<file path="src/rtl/clock_divider_mc_if.sv">
// Control/status bundle for clock_divider_mc. The optional wr_duty field is
// present only when CLKDIV_DUTY_EN is defined.
interface clock_divider_mc_if #(
  parameter int N_CH  = 4,
  parameter int CNT_W = 24
);
  localparam int CH_W = (N_CH > 1) ? $clog2(N_CH) : 1;

  // wr_en is a one-cycle write strobe with no back-pressure: the divider
  // accepts it on every edge it is high; wr_ch values >= N_CH are dropped.
  logic [N_CH-1:0]  enable;
  logic             sync;
  logic             wr_en;
  logic [CH_W-1:0]  wr_ch;
  logic [CNT_W-1:0] wr_div;
  logic             wr_mode;
`ifdef CLKDIV_DUTY_EN
  logic [CNT_W-1:0] wr_duty;
`endif
  logic [N_CH-1:0]  div_out;
  logic [N_CH-1:0]  tick;
  logic [N_CH-1:0]  pending;

  modport master (
    output enable, sync, wr_en, wr_ch, wr_div, wr_mode,
`ifdef CLKDIV_DUTY_EN
    output wr_duty,
`endif
    input  div_out, tick, pending
  );

  modport slave (
    input  enable, sync, wr_en, wr_ch, wr_div, wr_mode,
`ifdef CLKDIV_DUTY_EN
    input  wr_duty,
`endif
    output div_out, tick, pending
  );
endinterface

</file>
<file path="src/rtl/clock_divider_mc.sv">
// Multi-channel programmable divider/tick generator with double-buffered
// divisor/mode updates. Define CLKDIV_DUTY_EN to turn pulse mode into PWM.
module clock_divider_mc #(
  parameter int N_CH      = 4,
  parameter int CNT_W     = 24,
  parameter int RESET_DIV = 12000
) (
  input logic               clk,
  input logic               rst,
  clock_divider_mc_if.slave bus
);
  localparam int CH_W = (N_CH > 1) ? $clog2(N_CH) : 1;
  localparam logic [CNT_W-1:0] RST_D = CNT_W'(RESET_DIV);
  localparam logic [CNT_W-1:0] ONE   = CNT_W'(1);

  logic [CNT_W-1:0] cnt_q   [N_CH];
  logic [CNT_W-1:0] cnt_d   [N_CH];
  logic [CNT_W-1:0] div_a_q [N_CH];
  logic [CNT_W-1:0] div_a_d [N_CH];
  logic [CNT_W-1:0] div_s_q [N_CH];
  logic [CNT_W-1:0] div_s_d [N_CH];
  logic [N_CH-1:0]  mode_a_q, mode_a_d, mode_s_q, mode_s_d;
  logic [N_CH-1:0]  pend_q, pend_d, out_q, out_d, tick_q, tick_d;
  logic [N_CH-1:0]  wr_hit, pend_any, term, apply;
`ifdef CLKDIV_DUTY_EN
  localparam logic [CNT_W-1:0] RST_DUTY = CNT_W'(RESET_DIV / 2);
  logic [CNT_W-1:0] duty_a_q [N_CH];
  logic [CNT_W-1:0] duty_a_d [N_CH];
  logic [CNT_W-1:0] duty_s_q [N_CH];
  logic [CNT_W-1:0] duty_s_d [N_CH];
`endif

  always_comb begin
    for (int i = 0; i < N_CH; i++) begin
      wr_hit[i]   = bus.wr_en && (bus.wr_ch == CH_W'(i));
      div_s_d[i]  = wr_hit[i] ? bus.wr_div  : div_s_q[i];
      mode_s_d[i] = wr_hit[i] ? bus.wr_mode : mode_s_q[i];
      pend_any[i] = pend_q[i] | wr_hit[i];
      term[i]     = bus.enable[i] && (div_a_q[i] != '0) && (cnt_q[i] >= div_a_q[i] - ONE);
      // A halted channel has no period boundary to wait for, so it takes
      // the shadow straight away; sync forces every shadow in.
      apply[i]    = bus.sync || (pend_any[i] && (term[i] || (div_a_q[i] == '0)));
      div_a_d[i]  = apply[i] ? div_s_d[i]  : div_a_q[i];
      mode_a_d[i] = apply[i] ? mode_s_d[i] : mode_a_q[i];
      pend_d[i]   = pend_any[i] && !apply[i];
`ifdef CLKDIV_DUTY_EN
      duty_s_d[i] = wr_hit[i] ? bus.wr_duty : duty_s_q[i];
      duty_a_d[i] = apply[i] ? duty_s_d[i] : duty_a_q[i];
`endif

      cnt_d[i]  = cnt_q[i];
      tick_d[i] = 1'b0;
      out_d[i]  = out_q[i];
      if (bus.sync || (div_a_q[i] == '0)) begin
        cnt_d[i] = '0;
        out_d[i] = 1'b0;
      end else if (term[i]) begin
        cnt_d[i]  = '0;
        tick_d[i] = 1'b1;
        if (mode_a_d[i] != mode_a_q[i]) out_d[i] = 1'b0;
        else if (mode_a_q[i])           out_d[i] = 1'b1;
        else                            out_d[i] = ~out_q[i];
      end else begin
        if (bus.enable[i]) cnt_d[i] = cnt_q[i] + ONE;
        if (mode_a_q[i])   out_d[i] = 1'b0;
      end
`ifdef CLKDIV_DUTY_EN
      // PWM output is a compare against the count this edge will hold.
      if (!bus.sync && (div_a_q[i] != '0) && mode_a_q[i] && mode_a_d[i])
        out_d[i] = (div_a_d[i] != '0) && (cnt_d[i] < duty_a_d[i]);
`endif
    end
  end

  always_ff @(posedge clk or negedge rst) begin
    if (!rst) begin
      for (int i = 0; i < N_CH; i++) begin
        cnt_q[i]   <= '0;
        div_a_q[i] <= RST_D;
        div_s_q[i] <= RST_D;
`ifdef CLKDIV_DUTY_EN
        duty_a_q[i] <= RST_DUTY;
        duty_s_q[i] <= RST_DUTY;
`endif
      end
      mode_a_q <= '0;
      mode_s_q <= '0;
      pend_q   <= '0;
      out_q    <= '0;
      tick_q   <= '0;
    end else begin
      for (int i = 0; i < N_CH; i++) begin
        cnt_q[i]   <= cnt_d[i];
        div_a_q[i] <= div_a_d[i];
        div_s_q[i] <= div_s_d[i];
`ifdef CLKDIV_DUTY_EN
        duty_a_q[i] <= duty_a_d[i];
        duty_s_q[i] <= duty_s_d[i];
`endif
      end
      mode_a_q <= mode_a_d;
      mode_s_q <= mode_s_d;
      pend_q   <= pend_d;
      out_q    <= out_d;
      tick_q   <= tick_d;
    end
  end

  assign bus.div_out = out_q;
  assign bus.tick    = tick_q;
  assign bus.pending = pend_q;
endmodule
</file>
<file path="src/flat_wrapper.sv">
// flat-port wrapper written by rule: the top's interface ports become plain ports
module clock_divider_mc_flat 
#(
  parameter int N_CH      = 4,
  parameter int CNT_W     = 24,
  parameter int RESET_DIV = 12000
)
  (clk, rst, bus_enable, bus_sync, bus_wr_en, bus_wr_ch, bus_wr_div, bus_wr_mode, bus_div_out, bus_tick, bus_pending);
  clock_divider_mc_if #(.N_CH(N_CH), .CNT_W(CNT_W)) bus_i ();
  input logic clk;
  input logic rst;
  input wire logic [$bits(bus_i.enable)-1:0] bus_enable;
  input wire logic [$bits(bus_i.sync)-1:0] bus_sync;
  input wire logic [$bits(bus_i.wr_en)-1:0] bus_wr_en;
  input wire logic [$bits(bus_i.wr_ch)-1:0] bus_wr_ch;
  input wire logic [$bits(bus_i.wr_div)-1:0] bus_wr_div;
  input wire logic [$bits(bus_i.wr_mode)-1:0] bus_wr_mode;
  output wire logic [$bits(bus_i.div_out)-1:0] bus_div_out;
  output wire logic [$bits(bus_i.tick)-1:0] bus_tick;
  output wire logic [$bits(bus_i.pending)-1:0] bus_pending;
  assign bus_i.enable = bus_enable;
  assign bus_i.sync = bus_sync;
  assign bus_i.wr_en = bus_wr_en;
  assign bus_i.wr_ch = bus_wr_ch;
  assign bus_i.wr_div = bus_wr_div;
  assign bus_i.wr_mode = bus_wr_mode;
  assign bus_div_out = bus_i.div_out;
  assign bus_tick = bus_i.tick;
  assign bus_pending = bus_i.pending;
  clock_divider_mc #(.N_CH(N_CH), .CNT_W(CNT_W), .RESET_DIV(RESET_DIV)) u_core (.clk(clk), .rst(rst), .bus(bus_i));
endmodule
</file>
<file path="config.mk">
export PLATFORM = ihp-sg13g2
export DESIGN_NAME = clock_divider_mc_flat
export DESIGN_NICKNAME = d
export VERILOG_FILES = /design/src/rtl/clock_divider_mc_if.sv /design/src/rtl/clock_divider_mc.sv /design/src/flat_wrapper.sv
export SDC_FILE = /design/constraint.sdc
export NUM_CORES = 1
export LEC_CHECK = 0
export ABC_CLOCK_PERIOD_IN_PS = 4700
export BUFFER_PORTS_ARGS = -buffer_cell sg13g2_buf_2
export CORE_UTILIZATION = 55
export CTS_BUF_LIST = sg13g2_buf_4
export DETAILED_ROUTE_END_ITERATION = 16
export GPL_TIMING_DRIVEN = 0
export PLACE_DENSITY = 0.83
export SLEW_MARGIN = 20
export SYNTH_ARGS = -nofsm -noshare
export SYNTH_HDL_FRONTEND = slang
export SYNTH_SLANG_ARGS = --single-unit
</file>
<file path="constraint.sdc">
create_clock -name clk -period 4.7 [get_ports clk]
set_input_delay 0.705 -clock clk [delete_from_list [all_inputs] [get_ports clk]]
set_output_delay 0.705 -clock clk [all_outputs]
set_load 0.1 [all_outputs]
</file>
==> reports/results.ini, run 1 <==
[sta]
fanout_violations=0
fin_skew_ps=15.1
rsz0062_at_grt=no
hold_viol_final=0
fmax_mhz=289
min_period_ps=3450
relSlewSlack_pct=86.2
timing.final.crit_share_pct=73.5
worstMarginPinSlew_ps=347
final-setup-viol-count=0
maxSlewViolCount=0

[synthesis]
synth-seq-area-share_pct=45.0
synth-simple-area-share_pct=20.5
synth_top_area_share_pct=45.0
syn_area_um2=33500
synth.area.top_cells=dfrbpq_1 45%, mux2_1 10%, buf_1 4.4%, o21ai_1 4.1%, nor2_1 3.5%
synth_xor_area_share_pct=4.85
syn_inst=2070
synth_compound_area_share_pct=10.3
synth_seq_cells=308
syn_nets=2105
synthMuxAreaShare_pct=10.2
synth_comb_area_leader=simple AND/OR/NAND/NOR gates
yosys_warnings=1
syn_area_per_cell_um2=16.2
yosys.area.top_type=dfrbpq_1
synth_cell_type_count=36

[drt]
routedWlPerCell_um=27.4
viasPerCell=6.62
final_antenna_net_count=0
wl_um=63600
drtIter0Drc=1007
first_pass_iters=5
via_count=15346
drc=0

[power_and_ir_drop]
total_power_w=0.00689
vdd_drop_max_uv=3080
p_leak_nw=1690
pwr_density_cell_nw_per_um2=192

[placed_design]
post-dp-hpwl_um=48400
place_area_um2=34700
io_buffers=44
finalWeightedCongestion=0.482

[clocking]
clkSinkCount=308
cts_hold_buf=0
cts_tree=done
root_buffer=buf_4
clk_latency_ps=410
clk_path_buf_depth=3
htree_levels=3
postCtsSetupRepairBufs=0
cts_resized=0
numCtsBuffers=62
clk_pin_slew_worst_paths_ps=50

[critical_path]
crit_required_ps=4980
max_stage_delay_ps=220
end_kind=flop
crit_buf_inv=9
r2r_slack_ps=1250
crit_fanout=8
regToRegStartpoint=u_core.div_a_q[6]
critPathArrivalTime_ps=3740
rr_worst_depth=21
cp_top_family=buffers and inverters
slowest_stage=buf_1
r2r-end=u_core.div_a_q[18]
crit_type=flop to flop
cp_cell_sequence=buf_4 -> buf_1 -> nand3_1 -> or4_1 -> buf_4 -> nor4_2 -> buf_8 -> nand3b_1 -> a221oi_1 -> and4_1 -> nand4_1 -> o21ai_1 -> a21oi_1 -> a221oi_1 -> buf_8 -> buf_1 -> nor2b_2 -> buf_8 -> buf_16 -> buf_1 -> mux2_1
crit_path_start_kind=flop

[layout]
drive_gt1_share_pct=10.1
fin_area_um2=35800
diodes=0
mostFrequentLayoutCell=buf_1
nets=2321
fillCellCount=3017
final_cell_mix=312 x buf_1, 308 x dfrbpq_1, 189 x mux2_1
area_delta_synth_final_pct=6.97

[flow_run]
cap_violations=0

[worst_hold_path]
whs_endpoint=u_core.div_s_q[13]
hold_start=u_core.div_s_q[13]
hold_class=flop to flop
hold_path_depth=2

[floorplan]
design.core.area_um2=59600
die-width_um=282
ios=47
die_h_um=282
taps=0
dieArea_um2=79400
start_util_pct=56.2
fp-row-count=64

[outcome]
outcome=completed

[global_route]
grt_first_pass_wirelength_um=100000
gr-usage-all-layers_pct=10.3
grt_overflow_total=0
antenna_found_initial=0
grt_max_degree=9
grt_pass1_vias=15105

-- cell usage after synthesis, drive strengths merged --
cell type / count
nand3b: 18
nand4: 35
mux2: 189
buf: 283
nand2b: 52
a21oi: 88
or3: 13
nor3: 76
nor4: 32
a221oi: 40
inv: 95
nand2: 136
dfrbpq: 308
xnor2: 75
a21o: 26
nor2: 163
or2: 31
and2: 51
xor2: 37
a22oi: 32
and4: 16
nand3: 55
and3: 16
o21ai: 152
nor2b: 45
or4: 6
-- cell families after synthesis --
| group | count (synthesis) |
|---|---|
| muxes | 189 |
| and+or+nand+nor | 745 |
| DFF | 308 |
| xor gates and xnor gates | 112 |
| buffers and inverters | 378 |
| AOI/OAI and AO/OA | 338 |
-- stage by stage --
step                setup TNS [ps]  util, %  setup slack [ps]  instances  hold slack (ps)
floorplan                        0        -              2100       2070              269
finish                           0     60.2              1250       2318              297
global placement              -881     56.9             -30.3       2114              281
CTS                              0     60.2              1250       2318              298
global route                     0     60.2               993       2318              316
detailed placement               0     58.2              1300       2222              284
-- per-layer routing --
metal   up-vias  track usage (%)  wire length, µm
Metal5        -                0               53
Metal4        7            0.512             3870
Metal3      596             15.6            26700
Metal2     7073             26.4            33000
Metal1     7670                -                -
-- sequential cells by signal, summed over array words and instances (netlist names) --
register            flops
u_core.mode_a_q         4
u_core.bus.tick         4
u_core.bus.div_out      4
u_core.cnt_q           96
u_core.bus.pending      4
u_core.mode_s_q         4
u_core.div_a_q         96
u_core.div_s_q         96
-- worst max-delay path by stage --
stage / slack [ps] / cells after the start / endpoint / from
2_1_floorplan: 2100 / 19 / u_core.div_a_q[4] / u_core.div_a_q[1]
3_3_place_gp: -30 / 1 / u_core.cnt_q[67] / rst
3_5_place_dp: 1300 / 21 / u_core.div_a_q[19] / u_core.div_a_q[6]
4_1_cts: 1250 / 21 / u_core.div_a_q[18] / u_core.div_a_q[6]
5_1_grt: 990 / 21 / u_core.div_a_q[18] / u_core.div_a_q[6]
6_report: 1250 / 21 / u_core.div_a_q[18] / u_core.div_a_q[6]
-- worst min-delay path: cells and delay by family, from the launching register on --
family           cells  cell delay (ps)
flip-flops           1              180
AND/OR/NAND/NOR      1               30
AO/OA/AOI/OAI        1               50
-- power breakdown --
| group | switching, W | internal, W |
|---|---|---|
| clock network | 0.000663 | 0.000537 |
| logic | 0.000848 | 0.000654 |
| registers | 0.0000931 | 0.00410 |
| total | 0.00160 | 0.00529 |
-- area by class of cell --
type                       count  area, µm²  share of cell area, %
timing repair buffer         152       1180                   3.30
clock inverter                31        209                  0.582
sequential                   308      15100                   42.1
buffer                       283       2530                   7.07
clock buffer                  65        943                   2.63
multi-input combinational   1384      15400                   42.9
inverter                      95        517                   1.44
No activity file was read; power rests on OpenSTA's default activity.
==> run 2: changes to the inputs <==
--- a/config.mk
+++ b/config.mk
@@ -5,7 +5,8 @@
 export SDC_FILE = /design/constraint.sdc
 export NUM_CORES = 1
 export LEC_CHECK = 0
-export ABC_CLOCK_PERIOD_IN_PS = 4700
+export ABC_AREA = 1
+export ABC_CLOCK_PERIOD_IN_PS = 3500
 export BUFFER_PORTS_ARGS = -buffer_cell sg13g2_buf_2
 export CORE_UTILIZATION = 55
 export CTS_BUF_LIST = sg13g2_buf_4
==> constraint.sdc (replaced) <==
create_clock -name clk -period 3.5 [get_ports clk]
set_input_delay 0.525 -clock clk [delete_from_list [all_inputs] [get_ports clk]]
set_output_delay 0.525 -clock clk [all_outputs]
set_load 0.1 [all_outputs]
==> reports/results.ini, run 2 <==
[floorplan]
design.core.area_um2=51900
die-width_um=264
ios=47
taps=0
die_h_um=264
dieArea_um2=69900
start_util_pct=55.7
fp-row-count=60

[critical_path]
crit_required_ps=3750
rr_worst_depth=31
end_kind=flop
crit_top_cell=nand2_1
r2r_slack_ps=170
max_stage_delay_ps=210
slowest_stage=dfrbpq_1
critPathArrivalTime_ps=3580
crit_fanout=8
crit_type=flop to flop
crit_path_start_kind=flop

[clocking]
clk_path_buf_depth=3
htree_levels=3
cts_tree=done
root_buffer=buf_4
clk_pin_slew_worst_paths_ps=50
clk_latency_ps=410
numCtsBuffers=62
clkSinkCount=308

[drt]
wl_um=54900
viasPerCell=5.97
drc=0
final_antenna_net_count=0
drtIter0Drc=893
routedWlPerCell_um=23.8
first_pass_iters=5
via_count=13762

[power_and_ir_drop]
total_power_w=0.00812
intPower_w=0.00642
seqPwrFrac_pct=67.0
power_frac_clock_pct=19.9
power.net_switching_w=0.00169
p_leak_nw=1410
vdd_drop_max_uv=7470
p_sw_share_pct=20.8
pwr_density_cell_nw_per_um2=255
power_frac_comb_pct=13.1

[sta]
rsz0062_at_grt=yes
maxSlewViolCount=0
fanout_violations=0
min_period_ps=3330
timing.final.crit_share_pct=95.1
fin_skew_ps=30.0
fmax_mhz=300
relSlewSlack_pct=89.9
hold_viol_final=0
final-setup-viol-count=0
worstMarginPinSlew_ps=254

[layout]
diodes=0
mostFrequentLayoutCell=nor2_1
drive_gt1_share_pct=9.67
largestRegisters=u_core.cnt_q x96, u_core.div_a_q x96, u_core.div_s_q x96
area_delta_synth_final_pct=9.87
final_cell_mix=321 x nor2_1, 310 x nand2_1, 306 x dfrbpq_1
nets=2297
fin_cells=2305

[synthesis]
synth_cell_type_count=33
synth_top_area_share_pct=52.2
ys_top_cells_by_count=325 x nor2_1, 317 x nand2_1, 308 x dfrbpq_1, 268 x inv_1, 129 x a21oi_1
yosys.area.top_type=dfrbpq_1
syn_nets=2033
synth_seq_cells=308
yosys_warnings=1
synth_flop_cell=dfrbpq_1
synth-seq-area-share_pct=52.2
synth.area.top_cells=dfrbpq_1 52%, nor2_1 8.2%, nand2_1 8.0%, inv_1 5.0%, a21oi_1 4.0%
syn_inst=1998
syn_area_um2=28900
syn_area_per_cell_um2=14.5
synth.most_common_cell=nor2_1

[global_route]
grt_first_pass_wirelength_um=86700
grt_pass1_vias=13562
grt_max_degree=9
grt_overflow_total=0
antenna_found_initial=0
gr-usage-all-layers_pct=10.2

[placed_design]
post-dp-hpwl_um=42000
finalWeightedCongestion=0.475
placedCellCount=2147
io_buffers=45

[flow_run]
cap_violations=0

[outcome]
outcome=completed

[worst_hold_path]
hold_class=flop to flop
hold_path_depth=2

## run 2: changes by cell type in the layout (fill, tap and decap cells not counted), moves of 31 or more
| cell | delta |
|---|---|
| nand2_1 | +174 |
| a21oi_1 | +43 |
| nor2_1 | +161 |
| buf_1 | -86 |
| xor2_1 | -31 |
| mux2_1 | -177 |
| and2_1 | -40 |
| a221oi_1 | -40 |
| inv_1 | +183 |
## run 2: cells by family (layout without fill, tap and decap cells)
logic type,count (synthesis),count (layout),synth area share (%)
buf+inv,385,692,8.26
simple gates,933,933,26.0
mux,12,12,0.753
xor+xnor,65,65,3.26
flops,308,308,52.2
compound gates,295,295,9.58
## run 2: path summary, 6_finish.rpt
path / from / to
min in group asynchronous: rst / u_core.div_a_q[71]
setup / recovery: u_core.div_a_q[0] / u_core.div_a_q[3]
max in group asynchronous: rst / u_core.div_a_q[63]
hold / removal: u_core.div_a_q[14] / u_core.div_a_q[14]
setup reg to reg: u_core.div_a_q[0] / u_core.div_a_q[3]
hold reg to reg: u_core.div_a_q[14] / u_core.div_a_q[14]
## run 2: area by class of cell
class,instances,area (µm²)
multi-input combinational,1305,11500
timing repair buffer,200,1580
clock buffer,65,943
clock inverter,42,261
buffer,115,916
inverter,270,1480
sequential,308,15100
fill,2722,20100
## run 2: critical path: cells and delay by family (launching register included)
family                 cells  cell delay [ps]
flip-flops                 1              210
AND/OR/NAND/NOR           22             2110
buffers and inverters      8              790
AO/OA/AOI/OAI              1              110
## run 2: power groups by stage
| stage | logic (W) | registers, W | clock network, W |
|---|---|---|---|
| 2_1_floorplan | 0.000712 | 0.00546 | 0 |
| 3_3_place_gp | 0.000929 | 0.00554 | 0 |
| 3_5_place_dp | 0.00101 | 0.00549 | 0 |
| 4_1_cts | 0.00102 | 0.00543 | 0.00160 |
| 5_1_grt | 0.00120 | 0.00546 | 0.00175 |
| 6_report | 0.00107 | 0.00544 | 0.00161 |
## run 2: stage by stage
stage	instance area, µm²	setup WS, ps	util, %	hold WS (ps)	setup TNS [ps]
after detailed placement	30100	-158	57.9	286	-1600
after global routing	31800	-95.6	61.2	264	-1910
after CTS	31300	1.87	60.3	290	0
final	31800	170	61.2	301	0
after floorplan	28900	645	-	268	0
after global placement	29300	-1000	56.5	283	-261510
## run 2: metal layers
layer,wire length [µm],up-vias,GRT usage [%]
Metal5,19,-,0
Metal4,2350,6,0.117
Metal3,24300,358,16.3
Metal2,28200,6276,25.3
Metal1,-,7122,-
## run 2: repair_timing
item | CTS | global route
hold buffers | 0 | 0
gates resized for setup | 5 | 30
setup buffers | 1 | 50
pin swaps | 1 | 27
gates cloned | 0 | 0
endpoints found under the setup margin | 27 | 130
==> run 3: changes to the inputs <==
--- a/config.mk
+++ b/config.mk
@@ -12,7 +12,7 @@
 export CTS_BUF_LIST = sg13g2_buf_4
 export DETAILED_ROUTE_END_ITERATION = 16
 export GPL_TIMING_DRIVEN = 0
-export PLACE_DENSITY = 0.83
+export PLACE_DENSITY_LB_ADDON = 0.08
 export SLEW_MARGIN = 20
 export SYNTH_ARGS = -nofsm -noshare
 export SYNTH_HDL_FRONTEND = slang
==> reports/results.ini, run 3 (synthesized netlist as in run 2, its figures left out) <==
[critical_path]
r2r-end=u_core.div_a_q[7]
regToRegStartpoint=u_core.div_a_q[0]
crit_required_ps=3770
critPathArrivalTime_ps=3540
crit_fanout=8
crit_buf_inv=16
max_stage_delay_ps=210
cp_top_family=simple AND/OR/NAND/NOR gates
crit_top_cell=nand2_1
end_kind=flop
slowest_stage=dfrbpq_1
crit_start=u_core.div_a_q[0]
crit_end=u_core.div_a_q[7]
rr_worst_depth=38
crit_type=flop to flop
cp.depth=38
crit_path_start_kind=flop
r2r_slack_ps=230

[layout]
diodes=0
mostFrequentLayoutCell=nor2_1
ff_latch_area_um2=15100
fin_area_um2=31700
multi_input_area_um2=11500
largestRegisters=u_core.cnt_q x96, u_core.div_a_q x96, u_core.div_s_q x96
nets=2292
final_cell_mix=322 x nor2_1, 311 x nand2_1, 307 x dfrbpq_1
area_delta_synth_final_pct=9.62
drive_gt1_share_pct=9.82
fillCellCount=2842

[sta]
worstMarginPinSlew_ps=274
hold_viol_final=0
min_period_ps=3270
fmax_mhz=306
final-setup-viol-count=0
fin_hold_ws_ps=296
relSlewSlack_pct=89.1
fin_skew_ps=15.9
rsz0062_at_grt=yes
fanout_violations=0
timing.final.crit_share_pct=93.3
maxSlewViolCount=0

[clocking]
clkSinkCount=308
cts_tree=done
cts_hold_buf=0
clk_path_buf_depth=3
clk_pin_slew_worst_paths_ps=50
clk_latency_ps=400
numCtsBuffers=63
root_buffer=buf_4
htree_levels=3

[global_route]
grt_overflow_total=0
grt_pass1_vias=13395
grt_max_degree=9
gr-usage-all-layers_pct=9.86
grt_first_pass_wirelength_um=83500
antenna_found_initial=0

[drt]
first_pass_iters=5
via_count=13144
viasPerCell=5.74
drc=0
wl_um=52600
final_antenna_net_count=0
routedWlPerCell_um=23.0
drtIter0Drc=552
wirelength_metal2_um=27800
metal3WireLength_um=23500
routed-wl-metal4_um=1320

[floorplan]
start_util_pct=55.7
die-width_um=264
dieArea_um2=69900
fp-row-count=60
die_h_um=264
taps=0
design.core.area_um2=51900
ios=47

[power_and_ir_drop]
p_leak_nw=1390
pwr_density_cell_nw_per_um2=253
vdd_drop_max_uv=4310

[flow_run]
cap_violations=0

[outcome]
outcome=completed

[placed_design]
post-dp-hpwl_um=40400
place_area_um2=30100
io_buffers=45
finalWeightedCongestion=0.466

[worst_hold_path]
hold_class=flop to flop

## run 3: changes by cell type in the layout (fill, tap and decap cells not counted), sizes merged
| cell | change |
|---|---|
| inv | -8 |
| buf | -6 |
## run 3: power by group
group / switching (W) / internal (W)
clock network: 0.000851 / 0.000720
registers: 0.000141 / 0.00529
logic: 0.000632 / 0.000398
total: 0.00162 / 0.00641
## run 3: area by class of cell
type | instances | share of cell area (%)
buffer | 115 | 2.87
clock buffer | 65 | 2.98
clock inverter | 34 | 0.681
inverter | 270 | 4.66
multi-input combinational | 1305 | 36.3
sequential | 308 | 47.6
timing repair buffer | 194 | 4.91
## run 3: stage by stage
stage / power [W] / TNS (ps) / setup slack (ps) / instances / util (%)
2_1_floorplan: 0.00617 / 0 / 645 / 1998 / -
3_3_place_gp: 0.00648 / -282870 / -1060 / 2043 / 56.5
3_5_place_dp: 0.00649 / -653 / -97.4 / 2151 / 58.0
4_1_cts: 0.00803 / 0 / 25.4 / 2251 / 60.2
5_1_grt: 0.00836 / -196 / -40.4 / 2291 / 61.1
6_report: 0.00804 / 0 / 233 / 2291 / 61.1
## run 3: what timing repair did
item                                    4_1_cts  5_1_grt
setup buffers                                 1       40
gates cloned                                  0        0
endpoints found under the setup margin       25      130
pin swaps                                     1       27
gates resized for setup                       2       34
hold endpoints to repair                      0        0
## run 3: routing by layer
layer   global-route usage [%]  vias to the layer above  share of wire [%]
Metal3                    16.3                      171                 45
Metal2                    23.5                     5851                 53
Metal1                       -                     7122                  -
Metal5                       0                        -                  0
Metal4                   0.358                        0                2.5
## run 3: tightest hold or removal path: stages, from the launching register on
cell,delay (ps)
dfrbpq_1,180
nand2_1,40
o21ai_1,40
## run 3: worst min path at each step
stage | slack [ps] | endpoint | start | cells after the start
floorplan | 270 | u_core.div_a_q[14] | u_core.div_a_q[14] | 2
global placement | 290 | u_core.div_a_q[2] | u_core.div_a_q[2] | 2
detailed placement | 280 | u_core.div_a_q[2] | u_core.div_a_q[2] | 2
CTS | 300 | u_core.div_a_q[2] | u_core.div_a_q[2] | 2
global route | 290 | u_core.cnt_q[0] | bus_enable[3] | 3
finish | 300 | u_core.div_a_q[2] | u_core.div_a_q[2] | 2
